$ cat config.mk
export PLATFORM = ihp-sg13g2
export DESIGN_NAME = fetch_ctrl
export DESIGN_NICKNAME = d
export VERILOG_FILES = /design/src/rtl/fetch_ctrl.sv
export SDC_FILE = /design/constraint.sdc
export NUM_CORES = 1
export LEC_CHECK = 0
export BUFFER_PORTS_ARGS = -buffer_cell sg13g2_buf_2
export CORE_UTILIZATION = 45
export CTS_BUF_LIST = sg13g2_buf_4 sg13g2_buf_8
export DETAILED_ROUTE_END_ITERATION = 10
export PLACE_DENSITY = 0.73
export SKIP_CTS_REPAIR_TIMING = 1
export SYNTH_ARGS = -nofsm -noshare
export SYNTH_HDL_FRONTEND = slang
export SYNTH_SLANG_ARGS = --single-unit
export TNS_END_PERCENT = 50
$ cat constraint.sdc
create_clock -name clk -period 1.6 [get_ports clk]
set_input_delay 0.24 -clock clk [delete_from_list [all_inputs] [get_ports clk]]
set_output_delay 0.24 -clock clk [all_outputs]
set_load 0.02 [all_outputs]
$ cat src/rtl/fetch_ctrl.sv
// fetch_ctrl -- IF-stage sequencer.
//   Owns the fetch PC and drives a req/ready handshake to instruction memory.
//   Presents at most one fetched instruction per cycle to the IF/DE register.
//   Redirects come from decode (predicted taken) and from the branch-not-taken
//   flush, which wins when both are asserted. A one-entry hold buffer absorbs
//   a memory return that lands while IF/DE is stalled.
// Ports:
//   clk, rst_n                 clock, async active-low reset
//   stall                      IF/DE not accepting this cycle
//   redirect_en/redirect_pc    decode predicted-taken target
//   flush_en/flush_pc          misprediction restore (fall-through PC)
//   imem_req/imem_addr         fetch request to memory
//   imem_ready/imem_rdata      memory completion + instruction
//   instr_valid/instr/pc/pc_inc4  IF/DE slot
//   fetch_cnt/stall_cnt        perf counters, present only with FETCH_CTRL_PERF_EN
module fetch_ctrl #(
  parameter int          N        = 32,
  parameter logic [N-1:0] RESET_PC = '0
) (
  input  logic         clk,
  input  logic         rst_n,
  input  logic         stall,
  input  logic         redirect_en,
  input  logic [N-1:0] redirect_pc,
  input  logic         flush_en,
  input  logic [N-1:0] flush_pc,
  output logic         imem_req,
  output logic [N-1:0] imem_addr,
  input  logic         imem_ready,
  input  logic [N-1:0] imem_rdata,
  output logic         instr_valid,
  output logic [N-1:0] instr,
  output logic [N-1:0] pc,
  output logic [N-1:0] pc_inc4
`ifdef FETCH_CTRL_PERF_EN
  ,output logic [31:0] fetch_cnt
  ,output logic [31:0] stall_cnt
`endif
);

  typedef enum logic [1:0] {S_IDLE, S_REQ, S_HOLD, S_DISCARD} state_t;

  state_t       r_state;
  logic [N-1:0] r_fpc;    // next address to fetch (redirect target while discarding)
  logic [N-1:0] r_addr;   // address currently on the bus
  logic         r_req;
  logic         r_valid;
  logic [N-1:0] r_instr;
  logic [N-1:0] r_pc;
  logic [N-1:0] r_pc4;
  logic [N-1:0] r_buf;

  logic         w_redir;
  logic [N-1:0] w_tgt;
  logic         w_free;
  logic         w_load;
  logic [N-1:0] w_ld_data;
  logic [N-1:0] w_fpc4;

  assign w_redir   = flush_en | redirect_en;
  assign w_tgt     = flush_en ? flush_pc : redirect_pc;
  assign w_free    = !r_valid || !stall;
  assign w_fpc4    = r_fpc + N'(4);
  // A redirect suppresses any slot load in the same cycle: that data is stale.
  assign w_load    = !w_redir && w_free &&
                     ((r_state == S_REQ && imem_ready) || r_state == S_HOLD);
  assign w_ld_data = (r_state == S_HOLD) ? r_buf : imem_rdata;

  always_ff @(posedge clk or negedge rst_n) begin
    if (!rst_n) begin
      r_state <= S_IDLE;
      r_fpc   <= RESET_PC;
      r_addr  <= RESET_PC;
      r_req   <= 1'b0;
      r_valid <= 1'b0;
      r_instr <= '0;
      r_pc    <= '0;
      r_pc4   <= '0;
      r_buf   <= '0;
    end else begin
      if (r_valid && !stall) r_valid <= 1'b0;
      if (w_load) begin
        r_valid <= 1'b1;
        r_instr <= w_ld_data;
        r_pc    <= r_fpc;
        r_pc4   <= w_fpc4;
        r_fpc   <= w_fpc4;
      end

      if (w_redir) begin
        r_valid <= 1'b0;
        r_fpc   <= w_tgt;
        r_req   <= 1'b1;
        // An outstanding request is never withdrawn: keep its address until
        // the memory completes it, then issue the target.
        if ((r_state == S_REQ || r_state == S_DISCARD) && !imem_ready) begin
          r_state <= S_DISCARD;
        end else begin
          r_state <= S_REQ;
          r_addr  <= w_tgt;
        end
      end else begin
        case (r_state)
          S_IDLE: begin
            r_state <= S_REQ;
            r_req   <= 1'b1;
            r_addr  <= r_fpc;
          end
          S_REQ: begin
            if (imem_ready) begin
              if (w_free) begin
                r_addr <= w_fpc4;
              end else begin
                r_buf   <= imem_rdata;
                r_state <= S_HOLD;
                r_req   <= 1'b0;
              end
            end
          end
          S_HOLD: begin
            if (w_free) begin
              r_state <= S_REQ;
              r_req   <= 1'b1;
              r_addr  <= w_fpc4;
            end
          end
          S_DISCARD: begin
            if (imem_ready) begin
              r_state <= S_REQ;
              r_addr  <= r_fpc;
            end
          end
          default: r_state <= S_IDLE;
        endcase
      end
    end
  end

  assign imem_req    = r_req;
  assign imem_addr   = r_addr;
  assign instr_valid = r_valid;
  assign instr       = r_instr;
  assign pc          = r_pc;
  assign pc_inc4     = r_pc4;

`ifdef FETCH_CTRL_PERF_EN
  logic [31:0] r_fetch_cnt;
  logic [31:0] r_stall_cnt;

  always_ff @(posedge clk or negedge rst_n) begin
    if (!rst_n) begin
      r_fetch_cnt <= '0;
      r_stall_cnt <= '0;
    end else begin
      if (w_load)           r_fetch_cnt <= r_fetch_cnt + 32'd1;
      if (r_valid && stall) r_stall_cnt <= r_stall_cnt + 32'd1;
    end
  end

  assign fetch_cnt = r_fetch_cnt;
  assign stall_cnt = r_stall_cnt;
`endif

endmodule

==> results summary, run 1 <==
The maximum buffer depth of the clock tree is 3. The count of endpoints failing hold in the final timing report came out at 0. The highest attainable clock frequency came out at 661.5 MHz.

The final critical path time including I/O delays and setup is 1.512 ns. The number of clock sinks came out at ~190. The floorplan step defined a die boundary enclosing 55920 µm².

After synthesis, the mean cell area works out to between 15 and 20 µm². Counting every instance in the synthesized netlist gives 950. The worst setup path is launched from a register. The area taken by multi-input logic gates came out at 7620 µm². On the final layout, the worst clock skew is 0.006701 ns. The total standard cell area after synthesis came out at about 18000 µm². The internal power component is around 11 mW. The checks that failed: max-fanout violations.

The count of final setup violators came out at 0. The starting density of the core is 0.4621. The die extent in y is 236.5 µm. The synthesized net count came out at 1052. Summed over all nets, the switching power comes to 2.985 mW.

The most common cell in the synthesized netlist is sg13g2_dfrbpq_1. The fraction of the mapped netlist area in compound gates is 0.08607. The first global-routing pass estimated 62.22 mm of wire. The final global-route overflow total is 0. TritonCTS built the clock tree. The vias after detailed routing is 8406. By count the netlist is led by sg13g2_dfrbpq_1 (194), sg13g2_mux2_1 (136), sg13g2_o21ai_1 (93), sg13g2_nand2_1 (75), sg13g2_buf_1 (47).

The leakage power of the design came out at 1250 nW. The iteration count of the initial detailed-routing pass came out at 4. The slew of the pin with the lowest slew margin came out at 0.3867 ns. The final wirelength came out at 42.26 mm. Of the total synthesized cell area, the portion taken by XOR and XNOR cells is 0.05562. Measured against its own limit, the worst slew margin works out to 0.8458. The core area is 39530 µm². The number of routed nets with antenna violations came out at 0. The number of clock buffers added by TritonCTS is ~50. At the end of routability-driven placement, the weighted congestion stood at around 0.57. The max-fanout violation count came out at 1. After detailed routing, the wire length on Metal2 is ~21 mm. Counting stages on the worst path, the most repeated cell is sg13g2_nand4_1. Tap insertion was completed with 0 tapcells.

The power per cell area is 630.1 nW/µm². The share of total power dissipated in the clock network is 0.261. Summed over all nets, the half-perimeter wirelength after detailed placement is 33.67 mm. In the post-synthesis netlist, the biggest area contributors are sg13g2_dfrbpq_1 (52%), sg13g2_mux2_1 (14%), sg13g2_o21ai_1 (4.6%). The highest layer used for signal routing is Metal5. The type of element capturing the critical path is a register.

The count of unresolved DRC violations after routing is 0. The slack of the critical path came out at 0.08817 ns. The biggest area contributor in the post-synthesis netlist is sg13g2_dfrbpq_1. In the detailed route, the total length drawn on Metal4 is approximately 1.2 mm. The routed via count divided by cell count came out at 6.378. The count of input and output buffers came out at 231. The class of the worst hold path is input port to register.

The top flip-flop cell by instance count after synthesis is sg13g2_dfrbpq_1. The final total power came out at 13.86 mW. The via count of the first global-routing pass came out at 8599. The count of H-tree levels built during CTS came out at 5. The count of fill cells added during filler insertion came out at 2080. The largest fanout of any net on the critical path is 6.

Of the total power, combinational logic draws 0.164. From synthesis to final layout, the design area changed by 20.44%. The area share of the largest cell type after synthesis is 0.5203. STA puts the critical path data required time at 1.77 ns. The number of antenna diodes in the final layout is 0. After the first detailed-routing iteration, the DRC count stood at 493. The number of warning messages in the yosys log came out at 1. The worst path arrival time is 1.68 ns. The post-synthesis register bit count came out at around 190. The flow ran to the end, but the final reports show violations. The fraction of the mapped netlist area in simple logic gates is 0.1404.

The later pin in the worst-skew pair is clocked with a latency of 0.31 ns. The number of antenna violations at the first check in global routing came out at 0. Setup repair after global routing left no endpoint under its margin. The root cell of the clock tree is sg13g2_buf_8. The largest net degree at the start of global routing is 17. After synthesis, the largest family of logic cells by area is simple AND/OR/NAND/NOR gates.

For this run, the register share of the synthesized area comes to 0.5203. The total negative slack for setup checks came out at 0 ns. After detailed routing, the Metal3 layer carries 19.95 mm of wire. The max-slew violation count was 0.

The sequential cell area came out at 9504 µm². The switching power share of the total came out at 0.2153. The die is 236.5 µm wide.

In the finished design, the share of the clock period the worst path needs comes to 0.9449. The critical path goes through nand4_1 -> buf_1 -> nor2_1 -> nand4_1 -> mux2_1 -> a221oi_1. The combined global-route utilization of all metal layers is 0.09778. The number of I/O pins came out at 232. The total number of placement rows came out at 52. The final-stage net count came out at 1420. In this run, distinct cell masters in the synthesized netlist total 33. The delay of the slowest critical-path stage came out at 0.32 ns. The post-placement worst setup slack came out at 0.06565 ns. The critical path in this run is classified as register to register. The worst vdd rail ir drop came out at about 28000 µV. Across all hold checks on the routed design, the worst slack comes to 0.1116 ns. The slowest stage of the critical path is the sg13g2_nand4_1 cell. Dividing the detail-routed wire length by the instance count gives 32.06 µm. The max-cap check violation count came out at 0. The fraction of layout cells with a size suffix above 1 came out at 0.2458. The proportion of power drawn by flip-flops and latches came out at 0.575. The clock-pin slew on the worst setup and hold paths is 0.03 ns. The mux share of post-synthesis cell area came out at 0.1351.
[through the flow]
stage | utilization | std cells | area (µm²)
final | 0.5565 | 1318 | 22000
after global routing | 0.5565 | 1318 | 22000
after CTS | 0.5563 | 1317 | 21990
after detailed placement | 0.5268 | 1266 | 20820
after global placement | 0.5268 | 1266 | 20820
after floorplan | - | 950 | 18270
[placed cells by master (no fill, tap or decap), types with 13 or more instances in the layout]
master / netlist / routed
sg13g2_a21oi_1: 26 / 26
sg13g2_a22oi_1: 26 / 26
sg13g2_and2_1: 13 / 13
sg13g2_buf_1: 47 / 153
sg13g2_buf_2: 37 / 257
sg13g2_buf_8: 9 / 54
sg13g2_dfrbpq_1: 194 / 194
sg13g2_inv_1: 17 / 19
sg13g2_mux2_1: 136 / 136
sg13g2_nand2_1: 75 / 75
sg13g2_nand2b_1: 14 / 14
sg13g2_nand3_1: 45 / 45
sg13g2_nand4_1: 46 / 46
sg13g2_nor2_1: 20 / 20
sg13g2_o21ai_1: 93 / 93
sg13g2_or3_1: 14 / 14
sg13g2_xnor2_1: 26 / 26
sg13g2_xor2_1: 44 / 44
[sequential cells by signal (all words and copies together) (netlist names)]
register     flops
imem_addr       32
pc_inc4         30
r_state          2
imem_req         1
instr           32
pc              32
r_fpc           32
instr_valid      1
r_buf           32
[layout make-up]
| cell class | instances | share of cell area |
|---|---|---|
| Clock buffer | 49 | 0.05253 |
| Clock inverter | 2 | 0.0004948 |
| Inverter | 17 | 0.004206 |
| Multi-Input combinational cell | 637 | 0.3464 |
| Sequential cell | 194 | 0.4320 |
| Timing Repair Buffer | 419 | 0.1644 |
[power groups by stage]
stage	Combinational, mW	Clock, mW	Sequential [mW]
finish	2.27	3.62	7.97
floorplan	0.865	0	8.36
detailed placement	2.28	0	8.03
global placement	2.25	0	8.02
global route	2.45	3.86	8.05
CTS	2.30	3.65	7.98
[cells by family (layout without fill, tap and decap cells)]
logic type / Yosys count / in the layout
buf+inv: 119 / 487
compound gates: 160 / 160
mux: 136 / 136
flops: 194 / 194
simple gates: 271 / 271
xor+xnor: 70 / 70
[final timing paths]
| check | startpoint | end | slack, ns | cells past startpoint |
|---|---|---|---|---|
| setup reg to reg | r_fpc[12]$_DFFE_PN0P_ | r_fpc[23]$_DFFE_PN0P_ | 0.09 | 6 |
| min in group asynchronous | rst_n | r_fpc[27]$_DFFE_PN0P_ | 0.23 | 1 |
| setup / recovery | r_fpc[12]$_DFFE_PN0P_ | r_fpc[23]$_DFFE_PN0P_ | 0.09 | 6 |
| hold / removal | flush_pc[2] | r_fpc[2]$_DFFE_PN0P_ | 0.11 | 3 |
| max in group asynchronous | rst_n | pc[25]$_DFFE_PN0P_ | 0.86 | 4 |
| hold reg to reg | pc_inc4[24]$_DFFE_PN0P_ | pc_inc4[24]$_DFFE_PN0P_ | 0.28 | 2 |
[critical path: cells and delay by family, from the launching register on]
family | cells | cell delay (ns)
flip-flops | 1 | 0.23
AO/OA/AOI/OAI | 1 | 0.09
buffers and inverters | 1 | 0.16
AND/OR/NAND/NOR | 3 | 0.71
multiplexers | 1 | 0.19
[routing by layer]
metal / up-vias / GRT usage
Metal2: 3924 / 0.2290
Metal1: 4258 / -
Metal4: 2 / 0.0005427
Metal5: - / 0
Metal3: 222 / 0.1671
Power figures use the tool's default switching activity.
==> run 2, diff against run 1 <==
--- a/config.mk
+++ b/config.mk
@@ -6,10 +6,12 @@
 export NUM_CORES = 1
 export LEC_CHECK = 0
 export BUFFER_PORTS_ARGS = -buffer_cell sg13g2_buf_2
+export CELL_PAD_IN_SITES_DETAIL_PLACEMENT = 1
+export CELL_PAD_IN_SITES_GLOBAL_PLACEMENT = 1
 export CORE_UTILIZATION = 45
 export CTS_BUF_LIST = sg13g2_buf_4 sg13g2_buf_8
 export DETAILED_ROUTE_END_ITERATION = 10
-export PLACE_DENSITY = 0.73
+export PLACE_DENSITY = 0.86
 export SKIP_CTS_REPAIR_TIMING = 1
 export SYNTH_ARGS = -nofsm -noshare
 export SYNTH_HDL_FRONTEND = slang
==> constraint.sdc (replaced) <==
create_clock -name clk -period 1.5 [get_ports clk]
set_input_delay 0.225 -clock clk [delete_from_list [all_inputs] [get_ports clk]]
set_output_delay 0.225 -clock clk [all_outputs]
set_load 0.02 [all_outputs]
==> run 2 against run 1 <==
  * The flow still finishes with violations (max-fanout violations)
  * Cell area is 1.2% higher
  * Global-route usage is 1.2 points higher
  * Die area stayed put
  * Sequential share of layout area is 0.50 points lower
  * Clock-buffer cell count stayed put
  * Combinational power is 10% higher
  * Wire length is 14% higher
  * Critical path type unchanged
  * Critical endpoint is now r_fpc[15]$_DFFE_PN0P_
  * Largest power group unchanged
  * Highest routed layer is now Metal4
==> results summary, run 2 (same netlist as run 1, synthesis figures left out) <==
The flow ran to the end, but the final reports show violations. The largest fanout of any net on the critical path came out at 7 (+1). The highest attainable clock frequency is 667.6 MHz (+0.93%). The iteration count of the initial detailed-routing pass came out at 4 (unchanged).

The routed via count divided by cell count was 6.593 (+3.4%). The beginning of the worst register-to-register path is r_fpc[11]$_DFFE_PN0P_. The depth of the worst hold-timing path came to 2 (-1). The die extent in y came out at 236.5 µm (unchanged).

The final wirelength came out at 48.05 mm (+14%). The max-fanout violation count is 1 (unchanged). The instance count after placement with tap cells included came out at 1274 (+0.63%).

The power per cell area was 670.5 nW/µm² (+6.4%). The headroom to the max-slew limit is 0.8823 (+0.03647). The worst register-to-register path ends at r_fpc[15]$_DFFE_PN0P_. The total number of placement rows is 52 (unchanged). The internal power component came out at 11.62 mW (+6.8%). The count of input and output buffers came out at 231 (unchanged).

The tap cell instance count is 0 (unchanged). The proportion of power drawn by flip-flops and latches was 0.571 (-0.004). The final standard cell area without fillers is 22270 µm² (+1.2%).

The area growth from synthesis to layout came out at 21.93%. The relative contribution of the clock network to total power is 0.262 (about the same). The count of endpoints failing hold in the final timing report is 0 (unchanged). The ratio of final minimum period to clock period came to 0.9986 (+0.05374). The largest net degree at the start of global routing is 17 (unchanged).

The worst vdd rail ir drop came out at 10040 µV (-65%). The final total power was 14.93 mW (+7.7%). The clock-pin slew on the worst setup and hold paths is 0.03 ns (about the same). The number of I/O pins came out at 232 (unchanged).

The endpoint required time on the critical path came out at 1.67 ns (-0.10 ns). The sequential cell area was 9509 µm² (about the same). The startpoint identified for the worst hold timing path is imem_rdata[10]. The top cell family by delay on the critical path is simple AND/OR/NAND/NOR gates.

The leakage power of the design is 1093 nW (-13%). The horizontal extent of the die came to 236.5 µm (unchanged). The core area came out at 39530 µm² (unchanged). The max-cap check violation count is 0 (unchanged). The count of H-tree levels built during CTS is 5 (unchanged). The fraction of layout cells with a size suffix above 1 came to 0.2621 (+0.01631). The routed length on Metal3 came to 20.92 mm (+4.8%). The library cells used most frequently in the layout, excluding fill and tap cells, are sg13g2_buf_2 (269), sg13g2_dfrbpq_1 (191), sg13g2_buf_1 (154). The wire length on Metal4 is 1.630 mm (+32%). The global-route wire length before repair came out at 69.96 mm (+12%). The detailed router's first-iteration violation count came to 515 (+4.5%). The switching component of the power was 3.318 mW (+11%). The slew of the pin with the lowest slew margin is 0.2952 ns (-0.09145 ns).

The worst path arrival time came out at 1.67 ns (about the same). The final global-route overflow total came out at 0 (unchanged). The count of fill cells added during filler insertion is 2559 (+23%). STA classifies the critical path startpoint as a register. The slack of the critical path is 0.002060 ns (-0.08611 ns). The slack of the worst reg-to-reg path is 0.002 ns (-0.09 ns). The number of buffers created by CTS is 49 (unchanged). The count of antenna diodes in the layout came out at 0 (unchanged). The area taken by multi-input logic gates is 7637 µm² (+0.21%). The maximum buffer depth of the clock tree came to 3 (unchanged). The clock tree from TritonCTS is done. The starting density of the core came to 0.4621 (unchanged). The delay of the slowest critical-path stage came to 0.19 ns (-0.13 ns). The post-placement worst setup slack is -0.02374 ns (-0.08939 ns).

The final instance count without filler cells is 1339 (+1.6%). The placed cell area came out at 20930 µm² (+0.51%). Counting stages on the worst path, the most repeated cell is sg13g2_buf_1. Setup repair after global routing could not meet its margin everywhere. The routability-driven placement congestion ratio came out at 0.5521 (-2.5%). The final-stage net count came out at 1441 (+1.5%). The via count of the first global-routing pass is 9050 (+5.2%).

The end point of the worst hold path is r_buf[10]$_DFFE_PN0P_. By startpoint and endpoint, the worst setup path is classified as register to register. The worst setup skew after layout is 0.01046 ns (+0.003762 ns). The sum of routed wire segments on Metal2 is 25.50 mm (+21%). The max-slew violation count is 0 (unchanged). The count of final setup violators is 0 (unchanged). The type of element capturing the critical path is a register. The final reports fail on max-fanout violations. The clock latency at the later pin of the worst-skew pair was 0.31 ns (about the same). The vias after detailed routing came out at 8828 (+5.0%). The number of routed nets with antenna violations came out at 0 (unchanged).

Leaving out fill and tap cells, the most frequent cell in the layout is sg13g2_buf_2. The length in cells of the worst reg-to-reg path came out at 9 (+3). The total negative slack for setup checks came out at 0 ns (unchanged). The number of antenna violations at the first check in global routing is 0 (unchanged). The count of unresolved DRC violations after routing is 0 (unchanged).

The combined global-route utilization of all metal layers is 0.1095 (+0.01175). The root cell of the clock tree is sg13g2_buf_8. Walking the worst path, the cells encountered are nand3_1 -> buf_8 -> buf_1 -> buf_1 -> nor4_2 -> buf_2 -> nand4_1 -> xor2_1 -> o21ai_1.

The class of the worst hold path is input port to register. The final HPWL from detailed placement came out at 37.06 mm (+10%). The switching power share of the total came to 0.2222 (+0.006852). The buffer and inverter count on the worst path is 4 (+3). The full die area is 55920 µm² (unchanged). The final critical path time including I/O delays and setup came to 1.498 ns (-0.01389 ns).

The logic gate share of total power came out at 0.167 (+0.003). The number of clock sinks came out at 194 (unchanged). The number of logic stages on the critical path including buffering came to 9 (+3). The slowest stage of the critical path is the sg13g2_nor4_2 cell. The wire length per cell is 35.88 µm (+12%).
-- run 2: worst max path at each step --
stage	from	end	slack, ns
3_3_place_gp	flush_en	r_buf[26]$_DFFE_PN0P_	0.02
3_5_place_dp	flush_en	r_buf[11]$_DFFE_PN0P_	-0.02
5_1_grt	r_fpc[9]$_DFFE_PN0P_	r_fpc[15]$_DFFE_PN0P_	-0.06
4_1_cts	r_state[1]$_DFFE_PN0P_	instr[28]$_DFFE_PN0P_	-0.02
6_report	r_fpc[11]$_DFFE_PN0P_	r_fpc[15]$_DFFE_PN0P_	0.002
2_1_floorplan	r_fpc[20]$_DFFE_PN0P_	r_fpc[30]$_DFFE_PN0P_	0.14
-- run 2: power by group through the flow --
stage / Sequential (mW) / Combinational [mW] / Clock, mW
CTS: 8.53 / 2.51 / 3.92
global route: 8.61 / 2.69 / 4.14
finish: 8.53 / 2.50 / 3.91
detailed placement: 8.58 / 2.49 / 0
global placement: 8.55 / 2.42 / 0
floorplan: 8.91 / 0.922 / 0
-- run 2: layer usage --
layer	global-route usage	vias to the layer above	share of wire
Metal4	0.001396	0	0.034
Metal1	-	4305	-
Metal2	0.2783	4263	0.53
Metal5	0	-	0
Metal3	0.1692	260	0.44
-- run 2: layout make-up --
cell class	count	share of cell area
inverter	17	0.004154
multi-input combinational	637	0.3429
clock inverter	2	0.0004888
timing repair buffer	440	0.1737
clock buffer	49	0.05189
sequential	194	0.4269
-- run 2: per-stage QoR --
| step | utilization | hold WS (ns) |
|---|---|---|
| floorplan | - | 0.2988 |
| global placement | 0.5295 | 0.2738 |
| detailed placement | 0.5295 | 0.2806 |
| CTS | 0.5590 | 0.08861 |
| global route | 0.5634 | 0.06246 |
| finish | 0.5634 | 0.1115 |
==> run 3, diff against run 2 <==
--- a/config.mk
+++ b/config.mk
@@ -8,10 +8,12 @@
 export BUFFER_PORTS_ARGS = -buffer_cell sg13g2_buf_2
 export CELL_PAD_IN_SITES_DETAIL_PLACEMENT = 1
 export CELL_PAD_IN_SITES_GLOBAL_PLACEMENT = 1
+export CORE_ASPECT_RATIO = 0.5
 export CORE_UTILIZATION = 45
 export CTS_BUF_LIST = sg13g2_buf_4 sg13g2_buf_8
 export DETAILED_ROUTE_END_ITERATION = 10
 export PLACE_DENSITY = 0.86
+export SETUP_SLACK_MARGIN = 0.05
 export SKIP_CTS_REPAIR_TIMING = 1
 export SYNTH_ARGS = -nofsm -noshare
 export SYNTH_HDL_FRONTEND = slang
==> run 3 against run 2 <==
  * The run still ends with max-fanout violations unresolved
  * Clock-buffer cell count unchanged
  * Clock skew hardly changed
  * Maximum frequency up 0.37%
  * Critical path type unchanged
  * Critical endpoint is now r_fpc[16]$_DFFE_PN0P_
  * Largest cell class unchanged
  * Largest power group unchanged
==> results summary, run 3 (same netlist as run 1, synthesis figures left out) <==
Leaving out fill and tap cells, the most frequent cells in the layout are sg13g2_buf_2 (273), sg13g2_dfrbpq_1 (192), sg13g2_buf_1 (159). The worst path arrival time is 1.65 ns (-0.02 ns). The max-fanout violation count came out at 1 (unchanged). The full die area is 56780 µm² (+1.5%). The area growth from synthesis to layout is 22.52%. The highest attainable clock frequency came to 670.0 MHz (+0.37%). The worst vdd rail ir drop is 7038 µV (-30%). The internal power component is 11.62 mW (about the same). The final instance count without filler cells is 1349 (+0.75%).

The count of final setup violators is 0 (unchanged). The final global-route overflow total is 0 (unchanged). The fraction of layout cells with a size suffix above 1 is 0.2654 (+0.003246). The starting density of the core came out at 0.4589 (-0.003222). The worst setup path is launched from a register. The wire length per cell is 37.30 µm (+3.9%).

The switching power share of the total is 0.2232 (+0.001031). The type of element capturing the critical path is a register. The instance count after placement with tap cells included is 1275 (+0.078%). The count of input and output buffers came out at 231 (unchanged).

The ratio of final minimum period to clock period was 0.9950 (-0.003637). The total number of placement rows came to 37 (-29%). The highest layer used for signal routing is Metal4.

The count of endpoints failing hold in the final timing report is 0 (unchanged). The switching component of the power came out at 3.339 mW (+0.64%). The core area came to 39810 µm² (+0.70%). The count of H-tree levels built during CTS came out at 5 (unchanged). The number of I/O pins came to 232 (unchanged).

The wire length on Metal4 is 3.040 mm (+87%). The final-stage net count is 1451 (+0.69%). Setup repair after global routing could not meet its margin everywhere.

The library cell used most frequently in the layout, excluding fill and tap cells, is sg13g2_buf_2. The worst setup skew after layout came to 0.01010 ns (-0.0003635 ns). The final wirelength is 50.31 mm (+4.7%). The clock-pin slew on the worst setup and hold paths came out at 0.03 ns (about the same). The headroom to the max-slew limit is 0.8562 (-0.02608). The routed via count divided by cell count is 6.944 (+5.3%). The setup path with the least slack is of type register to register. The via count of the first global-routing pass is 9277 (+2.5%). The largest net degree at the start of global routing was 17 (unchanged). The final critical path time including I/O delays and setup came out at 1.492 ns (-0.005456 ns). The checks that failed: max-fanout violations. The leakage power of the design is 1097 nW (+0.41%). The sum of routed wire segments on Metal2 came out at 28.61 mm (+12%). The final HPWL from detailed placement is 37.22 mm (+0.41%). The iteration count of the initial detailed-routing pass is 5 (+1).

The number of routed nets with antenna violations is 0 (unchanged). The count of antenna diodes in the layout came out at 0 (unchanged). The relative contribution of the clock network to total power is 0.261 (about the same). The root cell of the clock tree is sg13g2_buf_8.

The die extent in y came out at 177.5 µm (-25%). The count of unresolved DRC violations after routing came out at 0 (unchanged). The clock latency at the later pin of the worst-skew pair came out at 0.31 ns (about the same). The number of buffers created by CTS came to 49 (unchanged). The slew of the pin with the lowest slew margin is 0.3606 ns (+0.06539 ns). The largest fanout of any net on the critical path came out at 7 (unchanged).

The detailed router's first-iteration violation count was 894 (+74%). The horizontal extent of the die came to 319.9 µm (+35%). The combined global-route utilization of all metal layers was 0.1076 (-0.001905).

The routability-driven placement congestion ratio came to 0.4889 (-11%). The proportion of power drawn by flip-flops and latches came out at 0.571 (about the same). The logic gate share of total power came to 0.167 (about the same).

The power per cell area is 668.4 nW/µm² (-0.30%). The number of antenna violations at the first check in global routing came out at 0 (unchanged). The run finished, with violations left. The max-slew violation count came out at 0 (unchanged). The class of the worst hold path is input port to register. The vias after detailed routing came out at 9367 (+6.1%). The max-cap check violation count is 0 (unchanged).

The number of clock sinks is 194 (unchanged). TritonCTS built the clock tree. The routed length on Metal3 was 18.66 mm (-11%). The fraction of the core area covered by cells at the end of the flow is 0.5622 (-0.001239). The global-route wire length before repair is 71.12 mm (+1.7%).

The tap cell instance count came to 0 (unchanged). The endpoint required time on the critical path is 1.66 ns (about the same). The maximum buffer depth of the clock tree is 3 (unchanged).
## run 3: cell types whose count changed in the layout (fill, tap and decap cells not counted), sizes merged
| cell | previous run | this run |
|---|---|---|
| buf | 489 | 499 |
## run 3: per-layer routing
| layer | vias to the layer above | GRT usage |
|---|---|---|
| Metal5 | - | 0 |
| Metal4 | 0 | 0.003937 |
| Metal3 | 421 | 0.1462 |
| Metal2 | 4627 | 0.2988 |
| Metal1 | 4319 | - |
## run 3: cell type report
class	instances	area, µm²
clock buffers	49	1156
clock inverters	2	10.89
fillers	2566	17430
inverters	17	92.53
multi-input cells	637	7659
flip-flops and latches	194	9507
repair buffers	450	3955
## run 3: power groups by stage
stage	sequential, mW	clock [mW]	combinational [mW]
after floorplan	8.91	0	0.922
after global placement	8.56	0	2.39
after detailed placement	8.59	0	2.46
after CTS	8.55	3.90	2.48
after global routing	8.63	4.16	2.68
final	8.55	3.91	2.50
## run 3: worst max-delay path: stages, from the launching register on
cell and delay [ns]:
sg13g2_dfrbpq_1 0.21, sg13g2_nand3_1 0.11, sg13g2_buf_2 0.12, sg13g2_buf_2 0.15, sg13g2_nor4_2 0.33, sg13g2_nand2_1 0.14
sg13g2_xnor2_1 0.12, sg13g2_o21ai_1 0.15
## run 3: per-stage QoR
stage | power, mW | hold slack, ns | TNS (ns) | worst slack, ns | area (µm²)
final | 14.96 | 0.09829 | 0 | 0.007516 | 22380
after global routing | 15.46 | 0.08205 | -0.7289 | -0.06806 | 22380
after CTS | 14.93 | 0.09016 | -0.3768 | -0.06042 | 22080
after global placement | 10.95 | 0.2713 | -0.1733 | -0.02665 | 20910
after floorplan | 9.837 | 0.2988 | 0 | 0.1431 | 18270
after detailed placement | 11.05 | 0.2779 | -0.7402 | -0.05642 | 20910
## run 3: final timing paths
path | start | end | slack, ns | cells past startpoint
setup / recovery | r_fpc[2]$_DFFE_PN0P_ | r_fpc[16]$_DFFE_PN0P_ | 0.008 | 7
hold / removal | flush_pc[1] | r_fpc[1]$_DFFE_PN0P_ | 0.1 | 3
setup reg to reg | r_fpc[2]$_DFFE_PN0P_ | r_fpc[16]$_DFFE_PN0P_ | 0.008 | 7
hold reg to reg | pc_inc4[26]$_DFFE_PN0P_ | pc_inc4[26]$_DFFE_PN0P_ | 0.28 | 2
max in group asynchronous | rst_n | r_buf[8]$_DFFE_PN0P_ | 0.79 | 3
min in group asynchronous | rst_n | r_buf[17]$_DFFE_PN0P_ | 0.28 | 2
